`config.mk`:
```
export PLATFORM = ihp-sg13g2
export DESIGN_NAME = pwm_duty_scheduler_flat
export DESIGN_NICKNAME = d
export VERILOG_FILES = /design/src/rtl/pwm_duty_scheduler_if.sv /design/src/rtl/pwm_duty_scheduler.sv /design/src/flat_wrapper.sv
export SDC_FILE = /design/constraint.sdc
export NUM_CORES = 1
export LEC_CHECK = 0
export ABC_AREA = 0
export BUFFER_PORTS_ARGS = -buffer_cell sg13g2_buf_1
export CAP_MARGIN = 20
export CORE_AREA = 20 20 83 86
export DETAILED_ROUTE_END_ITERATION = 7
export DIE_AREA = 0 0 103 106
export PLACE_DENSITY_LB_ADDON = 0.15
export SLEW_MARGIN = 20
export SYNTH_ARGS = -nofsm -noshare
export SYNTH_HDL_FRONTEND = slang
export SYNTH_SLANG_ARGS = --single-unit
```
`constraint.sdc`:
```
create_clock -name clk -period 1.1 [get_ports clk]
set_input_delay 0.055 -clock clk [delete_from_list [all_inputs] [get_ports clk]]
set_output_delay 0.055 -clock clk [all_outputs]
set_load 0.1 [all_outputs]
```
`src/rtl/pwm_duty_scheduler_if.sv`:
```
// Request/grant and duty-output bundle between the duty requesters and the scheduler.
interface pwm_duty_scheduler_if #(
    parameter int DUTY_W = 2
);
    logic              req_a;
    logic [DUTY_W-1:0] target_a;
    logic              req_b;
    logic [DUTY_W-1:0] target_b;
    logic              grant_a;
    logic              grant_b;
    logic [DUTY_W-1:0] duty_cycle;
    logic              busy;
    logic              period_start;

    modport master (
        output req_a, target_a, req_b, target_b,
        input  grant_a, grant_b, duty_cycle, busy, period_start
    );

    modport slave (
        input  req_a, target_a, req_b, target_b,
        output grant_a, grant_b, duty_cycle, busy, period_start
    );
endinterface

```
`src/rtl/pwm_duty_scheduler.sv`:
```
// Round-robin arbiter for two duty requesters that walks duty_cycle one code
// per dwell interval, stepping only on PWM period boundaries.
//
//   state | meaning
//   IDLE  | accepting requests; duty_cycle steady
//   RAMP  | stepping duty_cycle toward target_q, requests ignored
module pwm_duty_scheduler #(
    parameter int PERIOD = 10,
    parameter int DWELL  = 3,
    parameter int DUTY_W = 2
) (
    input logic clk,
    input logic reset,
    pwm_duty_scheduler_if.slave bus
);
    localparam int PCNT_W  = (PERIOD > 1) ? $clog2(PERIOD) : 1;
    localparam int DWELL_W = (DWELL > 1) ? $clog2(DWELL) : 1;
    localparam logic [PCNT_W-1:0]  PCNT_MAX  = PCNT_W'(PERIOD - 1);
    localparam logic [DWELL_W-1:0] DWELL_MAX = DWELL_W'(DWELL - 1);

    typedef enum logic {IDLE = 1'b0, RAMP = 1'b1} state_t;

    state_t             state_q, state_d;
    logic [PCNT_W-1:0]  pcnt_q, pcnt_d;
    logic [DWELL_W-1:0] dwell_q, dwell_d;
    logic [DUTY_W-1:0]  duty_q, duty_d;
    logic [DUTY_W-1:0]  target_q, target_d;
    logic               prio_b_q, prio_b_d;
    logic               grant_a_q, grant_a_d;
    logic               grant_b_q, grant_b_d;
    logic               busy_q, busy_d;
    logic               win_b;
    logic [DUTY_W-1:0]  win_tgt;
    logic [DUTY_W-1:0]  step_val;

    always_comb begin
        state_d   = state_q;
        pcnt_d    = (pcnt_q == PCNT_MAX) ? '0 : pcnt_q + 1'b1;
        dwell_d   = dwell_q;
        duty_d    = duty_q;
        target_d  = target_q;
        prio_b_d  = prio_b_q;
        grant_a_d = 1'b0;
        grant_b_d = 1'b0;
        win_b     = 1'b0;
        win_tgt   = '0;
        step_val  = duty_q;

        case (state_q)
            IDLE: begin
                // The cycle right after a grant is skipped so a requester still
                // holding req while it sees its grant is not served twice.
                if ((bus.req_a || bus.req_b) && !(grant_a_q || grant_b_q)) begin
                    win_b     = bus.req_b && (!bus.req_a || prio_b_q);
                    win_tgt   = win_b ? bus.target_b : bus.target_a;
                    grant_a_d = !win_b;
                    grant_b_d = win_b;
                    prio_b_d  = !win_b;
                    target_d  = win_tgt;
                    dwell_d   = DWELL_MAX;
                    if (win_tgt != duty_q) state_d = RAMP;
                end
            end
            RAMP: begin
                if (pcnt_q == '0) begin
                    if (dwell_q == DWELL_MAX) begin
                        step_val = (target_q > duty_q) ? duty_q + 1'b1 : duty_q - 1'b1;
                        duty_d   = step_val;
                        dwell_d  = '0;
                        if (step_val == target_q) state_d = IDLE;
                    end else begin
                        dwell_d = dwell_q + 1'b1;
                    end
                end
            end
            default: state_d = IDLE;
        endcase

        busy_d = (state_d == RAMP);
    end

    always_ff @(posedge clk or posedge reset) begin
        if (reset) begin
            state_q   <= IDLE;
            pcnt_q    <= '0;
            dwell_q   <= '0;
            duty_q    <= '0;
            target_q  <= '0;
            prio_b_q  <= 1'b0;
            grant_a_q <= 1'b0;
            grant_b_q <= 1'b0;
            busy_q    <= 1'b0;
        end else begin
            state_q   <= state_d;
            pcnt_q    <= pcnt_d;
            dwell_q   <= dwell_d;
            duty_q    <= duty_d;
            target_q  <= target_d;
            prio_b_q  <= prio_b_d;
            grant_a_q <= grant_a_d;
            grant_b_q <= grant_b_d;
            busy_q    <= busy_d;
        end
    end

    assign bus.grant_a      = grant_a_q;
    assign bus.grant_b      = grant_b_q;
    assign bus.duty_cycle   = duty_q;
    assign bus.busy         = busy_q;
    assign bus.period_start = (pcnt_q == '0);
endmodule

```
`src/flat_wrapper.sv`:
```
// flat-port wrapper written by rule: the top's interface ports become plain ports
module pwm_duty_scheduler_flat 
#(
    parameter int PERIOD = 10,
    parameter int DWELL  = 3,
    parameter int DUTY_W = 2
)
  (clk, reset, bus_req_a, bus_target_a, bus_req_b, bus_target_b, bus_grant_a, bus_grant_b, bus_duty_cycle, bus_busy, bus_period_start);
  pwm_duty_scheduler_if #(.DUTY_W(DUTY_W)) bus_i ();
  input logic clk;
  input logic reset;
  input wire logic [$bits(bus_i.req_a)-1:0] bus_req_a;
  input wire logic [$bits(bus_i.target_a)-1:0] bus_target_a;
  input wire logic [$bits(bus_i.req_b)-1:0] bus_req_b;
  input wire logic [$bits(bus_i.target_b)-1:0] bus_target_b;
  output wire logic [$bits(bus_i.grant_a)-1:0] bus_grant_a;
  output wire logic [$bits(bus_i.grant_b)-1:0] bus_grant_b;
  output wire logic [$bits(bus_i.duty_cycle)-1:0] bus_duty_cycle;
  output wire logic [$bits(bus_i.busy)-1:0] bus_busy;
  output wire logic [$bits(bus_i.period_start)-1:0] bus_period_start;
  assign bus_i.req_a = bus_req_a;
  assign bus_i.target_a = bus_target_a;
  assign bus_i.req_b = bus_req_b;
  assign bus_i.target_b = bus_target_b;
  assign bus_grant_a = bus_i.grant_a;
  assign bus_grant_b = bus_i.grant_b;
  assign bus_duty_cycle = bus_i.duty_cycle;
  assign bus_busy = bus_i.busy;
  assign bus_period_start = bus_i.period_start;
  pwm_duty_scheduler #(.PERIOD(PERIOD), .DWELL(DWELL), .DUTY_W(DUTY_W)) u_core (.clk(clk), .reset(reset), .bus(bus_i));
endmodule
```
==> impl_metrics.yaml, run 1 <==
clock_network:
  cts_buffers: 3
  cts_resized: 0
  postCtsSetupRepairBufs: 0
  cts_root_buf: "buf_2"
  hold_buffers: 0
  clock_latency_ps: 180
  clk_pin_slew_ps: 80
  cts_tree: "built"
  htreeDepth: 1
  cts.sinks: 14
  max-clock-path-buffers: 2
floorplan:
  rows: 16
  io-pin-count: 14
  nWellTaps: 0
  start_util_pct: 34.0
  dieHeight_um: 106
  die_area_um2: 10900
  fp.dieW_um: 103
  core_area_um2: 3770
synthesis:
  synth.avg_cell_area_um2: 16.7
  synth_area_leaders: "dfrbpq_1, o21ai_1, inv_1"
  synth.most_common_cell: "dfrbpq_1"
  yosys_register_bits: 14
  synth_xor_area_share_pct: 2.26
  synth_compound_area_share_pct: 13.6
  netlist_instances: 77
  ys_seq_area_share_pct: 53.4
  synth_nets: 85
  synth-simple-area-share_pct: 22.2
  synth_comb_area_leader: "simple AND/OR/NAND/NOR gates"
  synth.distinct_cells: 24
  synth_area_um2: 1280
  yosysTopAreaCellShare_pct: 53.4
  yosysTopAreaCell: "dfrbpq_1"
  yosys_warnings: 1
  synth_common_cells: "dfrbpq_1, inv_1, o21ai_1"
  ys.flop_type: "dfrbpq_1"
  synth_mux_area_share_pct: 4.38
power_and_ir_drop:
  p_sw_share_pct: 14.1
  peakVddDrop_v: 0.00434
  seqPwrFrac_pct: 76.9
  power.density_nw_per_um2: 568
  p_leak_nw: 148
  combPwrFrac_pct: 2.8
  intPower_w: 0.000715
  clockPowerShare_pct: 20.3
  switchingPower_w: 0.000118
  total_power_w: 0.000833
critical_path:
  worstSetupStartpoint: "u_core.pcnt_q[0]"
  endpoint_kind: "primary output"
  crit_arrival_ps: 910
  crit_family: "buffers and inverters"
  path_cells: "nor4_2, buf_1, buf_2"
  cp_max_fo: 5
  worst-path-stages: 3
  critPathBufInv: 2
  r2r_start: "u_core.pcnt_q[0]"
  critical_path_class: "reg -> out"
  start_kind: "register"
  critPathRequiredTime_ps: 1040
  reg2reg_depth: 5
  cp_slowest_stage_delay_ps: 240
  slowest_stage: "dfrbpq_1"
place:
  placed_cells: 96
  post-dp-hpwl_um: 1720
  io_buffer_count: 13
  gp_congestion: 0.469
worst_hold_path:
  hold_class: "in -> reg"
  worstHoldStart: "bus_req_b"
  min_path_cells: 3
drt:
  wl_metal4_um: 0
  drt-metal2-wl_um: 1260
  drc: 0
  dr_wl_metal3_um: 858
  ant_nets: 0
  drt_iter0_markers: 16
  drt_pre_antenna_iters: 2
  vias: 562
  post_drt_wl_per_cell_um: 21.2
  vias_per_cell: 5.62
  routed_wl_um: 2120
final_layout:
  nets: 109
  fill_cells: 253
  area_growth_pct: 14.3
  antenna_cells: 0
  drive_above_1_share_pct: 13.0
  instances_no_fill: 100
sta:
  whs_ps: 115
  finalHoldViolCount: 0
  slew_headroom_pct: 83.1
  drv_fanout: 0
  period_share_pct: 87.7
  rsz0062_at_grt: "no"
  timing.final.max_slew_violations: 0
  setup-violations-final: 0
  max_freq_mhz: 1040
  worst_pin_slew_ps: 424
  finClkSkew_ps: 8.13
  period_minus_slack_ps: 964
grt:
  grtUsageTotal_pct: 2.89
  metal4_usage_pct: 0
  grt_pass1_vias: 570
  use_metal2_pct: 7.91
  grt_pass1_wl_um: 3440
  busiest_layer: "Metal2"
  grt_max_degree: 9
  grt-ovfl-total: 0
  antenna_found_initial: 0
  use_metal3_pct: 4.21
outcome:
  outcome: "complete, no violations"
flow_run:
  timing.max_cap.violations: 0
## per-stage QoR
step | utilization [%] | setup slack, ps | area [um^2] | setup TNS, ps
after floorplan | - | -639 | 1290 | -2220
after global placement | 38.0 | 173 | 1430 | 0
after detailed placement | 38.0 | 157 | 1430 | 0
after CTS | 38.9 | 117 | 1470 | 0
after global routing | 38.9 | 47.2 | 1470 | 0
final | 38.9 | 136 | 1470 | 0
## area by class of cell
cell class	count	area (um^2)	share of cell area, %
multi-input combinational	53	544	37.1
sequential	14	689	47.0
inverter	10	54.4	3.71
timing repair buffer	19	145	9.89
clock buffer	4	34.5	2.35
## worst register-to-register path, stage delays in order (launching register included)
cell	delay, ps
dfrbpq_1	240
nor4_2	140
nand3_1	150
nor2_2	70
mux2_1	160
a21o_1	100
## cells in the final DEF (no fill, tap or decap), drive strengths merged
master,n
nand3,3
inv,10
nand2,7
a21o,2
dfrbpq,14
o21ai,10
nor2b,2
nor2,4
or2,2
nand4,1
a21oi,4
a22oi,2
mux2,3
and3,1
or3,1
nand3b,1
nand2b,3
nor4,1
buf,23
xnor2,2
nor3,3
and2,1
## worst paths after layout
check	slack (ps)	end
min in group asynchronous	160	u_core.dwell_q[0]
setup reg to reg	140	u_core.bus.duty_cycle[1]
max in group asynchronous	680	u_core.bus.duty_cycle[1]
setup / recovery	140	bus_period_start
hold / removal	120	u_core.bus.grant_b
hold reg to reg	310	u_core.pcnt_q[2]
## cells by family after synthesis
logic type,after synthesis
muxes,3
xor gates and xnor gates,2
AOI/OAI and AO/OA,18
buffers and inverters,10
and+or+nand+nor,30
DFF,14
## routing by layer
layer   vias up  part of all wire (%)
Metal5        -                     0
Metal4        0                     0
Metal3        0                    40
Metal2      244                    60
Metal1      318                     -
## state kept, by name, summed over array words and instances, names as in the netlist
| register | count |
|---|---|
| u_core.bus.duty_cycle | 2 |
| u_core.target_q | 2 |
| u_core.pcnt_q | 4 |
| u_core.bus.grant_a | 1 |
| u_core.dwell_q | 2 |
| u_core.state_q | 1 |
| u_core.prio_b_q | 1 |
| u_core.bus.grant_b | 1 |
## power by group through the flow
stage | combinational (W) | clock [W] | sequential [W]
6_report | 0.0000233 | 0.000169 | 0.000641
5_1_grt | 0.0000264 | 0.000189 | 0.000639
4_1_cts | 0.0000236 | 0.000177 | 0.000640
3_5_place_dp | 0.0000238 | 0 | 0.000654
3_3_place_gp | 0.0000236 | 0 | 0.000654
2_1_floorplan | 0.0000131 | 0 | 0.000654
(Power assumes the default switching activity.)
==> inputs of run 2 (changes only) <==
REMOVE_ABC_BUFFERS = 1   (was not set)
==> run 2 against run 1 <==
Compared with the run above: combinational power about the same; via count is 1.4% higher; setup slack got worse by 34 ps; sequential cell count stayed put; critical path type is now reg -> reg; largest power group unchanged.
==> impl_metrics.yaml, run 2 (same netlist as run 1, synthesis figures left out) <==
outcome:
  outcome: "complete, no violations"
power_and_ir_drop:
  p_leak_nw: 150
  seqPwrFrac_pct: 78.5
  clockPowerShare_pct: 18.7
  total_power_w: 0.000817
  intPower_w: 0.000706
  peakVddDrop_v: 0.00247
  p_sw_share_pct: 13.7
  combPwrFrac_pct: 2.8
  switchingPower_w: 0.000112
  power.density_nw_per_um2: 563
sta:
  finalWorstSetupSlack_ps: 101
  period_share_pct: 90.8
  worst_pin_slew_ps: 422
  max_freq_mhz: 1000
  finClkSkew_ps: 10.8
  drv_fanout: 0
  period_minus_slack_ps: 999
  slew_headroom_pct: 83.2
  rsz0062_at_grt: "no"
  whs_ps: 121
  finalHoldViolCount: 0
  timing.final.max_slew_violations: 0
  setup-violations-final: 0
final_layout:
  area_growth_pct: 13.0
  final_cell_mix: "dfrbpq_1, buf_1, inv_1, o21ai_1, buf_2"
  top_register: "u_core.pcnt_q"
  largest_reg_flops: 4
  nets: 108
  antenna_cells: 0
  final_common_cell: "dfrbpq_1"
  drive_above_1_share_pct: 12.2
  stdcell_area_um2: 1450
  instances_no_fill: 98
place:
  placed_area_um2: 1420
  io_buffer_count: 13
  placed_cells: 95
  gp_congestion: 0.521
  dp_slack_ps: 129
  post-dp-hpwl_um: 1690
drt:
  vias: 570
  drt-metal2-wl_um: 1110
  wl_metal4_um: 10
  dr_wl_metal3_um: 1010
  vias_per_cell: 5.82
  drc: 0
  ant_nets: 0
  drt_iter0_markers: 24
  post_drt_wl_per_cell_um: 21.7
  drt_pre_antenna_iters: 4
  routed_wl_um: 2130
clock_network:
  hold_buffers: 0
  cts_root_buf: "buf_2"
  htreeDepth: 1
  postCtsSetupRepairBufs: 0
  cts_buffers: 3
  clock_latency_ps: 180
  max-clock-path-buffers: 2
  cts.sinks: 14
  clk_pin_slew_ps: 80
  cts_tree: "built"
  cts_resized: 0
critical_path:
  endpoint_kind: "register"
  cp_max_fo: 5
  critPathRequiredTime_ps: 1140
  critical_path_class: "reg -> reg"
  start_kind: "register"
  crit_arrival_ps: 1040
floorplan:
  dieHeight_um: 106
  fp.dieW_um: 103
  nWellTaps: 0
  die_area_um2: 10900
  rows: 16
  core_area_um2: 3770
  start_util_pct: 34.0
  io-pin-count: 14
worst_hold_path:
  hold_class: "in -> reg"
grt:
  grt_pass1_wl_um: 3590
  antenna_found_initial: 0
  grt-ovfl-total: 0
  grt_max_degree: 9
  grt_pass1_vias: 586
  grtUsageTotal_pct: 3.04
flow_run:
  timing.max_cap.violations: 0
-- run 2: cell count changes in the layout (fill, tap and decap cells not counted), sizes merged --
cell,delta
buf,-2
-- run 2: area by class of cell --
class / instances / area [um^2]
sequential: 14 / 686
multi-input combinational: 53 / 544
timing repair buffer: 18 / 140
fill: 249 / 2320
clock buffer: 3 / 27.2
inverter: 10 / 54.4
-- run 2: per-stage QoR --
step | util (%) | setup TNS (ps)
floorplan | - | -2360
global placement | 37.7 | 0
CTS | 38.4 | 0
detailed placement | 37.7 | 0
finish | 38.5 | 0
global route | 38.5 | 0
-- run 2: power by group through the flow --
stage	clock network (W)	registers (W)	logic [W]
final	0.000153	0.000641	0.0000232
after global routing	0.000179	0.000639	0.0000265
after CTS	0.000158	0.000641	0.0000236
after detailed placement	0	0.000654	0.0000237
after global placement	0	0.000654	0.0000238
after floorplan	0	0.000654	0.0000131
-- run 2: critical path, cell delays in order (launching register included) --
cell and delay [ps]:
dfrbpq_1 240, nor4_2 170, buf_2 130, nand2_1 90, or2_1 140, o21ai_1 90
-- run 2: worst paths after layout --
path                                  start                       end  slack [ps]  cells past startpoint
max in group asynchronous             reset         u_core.dwell_q[0]         670                      3
min                               bus_req_b        u_core.bus.grant_b         120                      3
max reg2reg                u_core.pcnt_q[0]         u_core.dwell_q[1]         100                      5
max                        u_core.pcnt_q[0]         u_core.dwell_q[1]         100                      5
min reg2reg                 u_core.prio_b_q           u_core.prio_b_q         300                      2
min in group asynchronous             reset  u_core.bus.duty_cycle[0]         220                      2
-- run 2: routing by layer --
metal	global-route usage [%]	part of all wire [%]
Metal2	7.68	52
Metal3	4.90	47
Metal4	0	0.47
Metal5	0	0
==> inputs of run 3 (changes only) <==
PLACE_DENSITY_LB_ADDON = not set   (was 0.15)
==> run 3 against run 2 <==
Compared with the run above: setup slack better by 10 ps; non-clock buffer count is 1 higher; wire length is 0.75% lower; largest cell class unchanged; largest power group unchanged; highest routed layer unchanged.
==> impl_metrics.yaml, run 3 (same netlist as run 1, synthesis figures left out) <==
drt:
  vias: 561
  routed_wl_um: 2110
  ant_nets: 0
  drc: 0
  post_drt_wl_per_cell_um: 21.4
  drt_iter0_markers: 24
  drt_pre_antenna_iters: 4
  vias_per_cell: 5.67
floorplan:
  dieHeight_um: 106
  io-pin-count: 14
  fp.dieW_um: 103
  rows: 16
  start_util_pct: 34.0
  core_area_um2: 3770
  nWellTaps: 0
  die_area_um2: 10900
critical_path:
  endpoint_kind: "register"
  r2r_start: "u_core.pcnt_q[1]"
  rr_endpoint: "u_core.bus.duty_cycle[1]"
  start_kind: "register"
  reg2reg_depth: 5
  crit_arrival_ps: 1060
  cp_max_fo: 6
  critical_path_class: "reg -> reg"
  r2r_setup_slack_ps: 110
  critPathRequiredTime_ps: 1170
sta:
  finalHoldViolCount: 0
  slew_headroom_pct: 83.1
  timing.final.max_slew_violations: 0
  period_minus_slack_ps: 988
  setup-violations-final: 0
  finalWorstSetupSlack_ps: 112
  finClkSkew_ps: 3.49
  rsz0062_at_grt: "no"
  drv_fanout: 0
  max_freq_mhz: 1010
  period_share_pct: 89.9
  worst_pin_slew_ps: 424
place:
  placed_cells: 96
  post-dp-hpwl_um: 1720
  io_buffer_count: 13
  gp_congestion: 0.480
  dp_slack_ps: 129
clock_network:
  clk_pin_slew_ps: 70
  clock_latency_ps: 170
  cts_tree: "built"
  max-clock-path-buffers: 2
  cts_root_buf: "buf_2"
  hold_buffers: 0
  cts_buffers: 3
  cts_resized: 0
  postCtsSetupRepairBufs: 0
  cts.sinks: 14
  htreeDepth: 1
final_layout:
  final_cell_mix: "buf_1, dfrbpq_1, inv_1, o21ai_1, nand2_1"
  top_register: "u_core.pcnt_q"
  largest_reg_flops: 4
  drive_above_1_share_pct: 10.1
  final_util_pct: 38.7
  instances_no_fill: 99
  nets: 109
  area_growth_pct: 13.7
  antenna_cells: 0
  final_common_cell: "buf_1"
grt:
  grt_pass1_wl_um: 3460
  grtUsageTotal_pct: 3.00
  antenna_found_initial: 0
  grt_pass1_vias: 556
  grt-ovfl-total: 0
  grt_max_degree: 9
power_and_ir_drop:
  power.density_nw_per_um2: 558
  p_leak_nw: 150
  peakVddDrop_v: 0.00472
worst_hold_path:
  worstHoldStart: "bus_req_b"
  whs_endpoint: "u_core.bus.grant_b"
  hold_class: "in -> reg"
  min_path_cells: 3
outcome:
  outcome: "complete, no violations"
flow_run:
  timing.max_cap.violations: 0
-- run 3: per-stage QoR --
stage / power (W) / instance area [um^2] / hold slack (ps) / setup TNS (ps)
after CTS: 0.000824 / 1460 / 113 / 0
after global placement: 0.000677 / 1430 / 282 / 0
after global routing: 0.000845 / 1460 / 129 / 0
after detailed placement: 0.000678 / 1430 / 283 / 0
final: 0.000816 / 1460 / 120 / 0
after floorplan: 0.000667 / 1280 / 178 / -2360
-- run 3: layout make-up --
class                      instances  area, um^2
multi-input combinational         53         544
fill                             244        2310
timing repair buffer              19         149
sequential                        14         686
clock buffer                       3        27.2
inverter                          10        54.4
-- run 3: routing by layer --
layer	track usage, %	up-vias	wire length (um)	part of all wire, %
Metal1	-	316	-	-
Metal2	8.78	235	1320	62
Metal3	3.95	10	759	36
Metal4	0	0	34	1.6
Metal5	0	-	0	0
-- run 3: how the worst max path moves through the flow --
stage | start | end | slack [ps] | cells past startpoint
after CTS | u_core.pcnt_q[1] | u_core.bus.duty_cycle[1] | 110 | 5
after global placement | u_core.pcnt_q[0] | u_core.bus.duty_cycle[1] | 160 | 5
after detailed placement | u_core.pcnt_q[1] | u_core.bus.duty_cycle[1] | 130 | 5
final | u_core.pcnt_q[1] | u_core.bus.duty_cycle[1] | 110 | 5
after global routing | u_core.pcnt_q[0] | u_core.bus.duty_cycle[1] | 10 | 5
after floorplan | u_core.pcnt_q[0] | u_core.bus.duty_cycle[1] | -680 | 5
-- run 3: critical path, stage by stage, from the launching register on --
cell and delay, ps:
dfrbpq_1 240, nor4_2 170, nand3_1 140, nor2_2 70, mux2_1 160, a21o_1 100
-- run 3: power by group --
group	internal (W)	switching (W)
clock network	0.0000549	0.0000951
logic	0.00000931	0.0000142
registers	0.000642	0
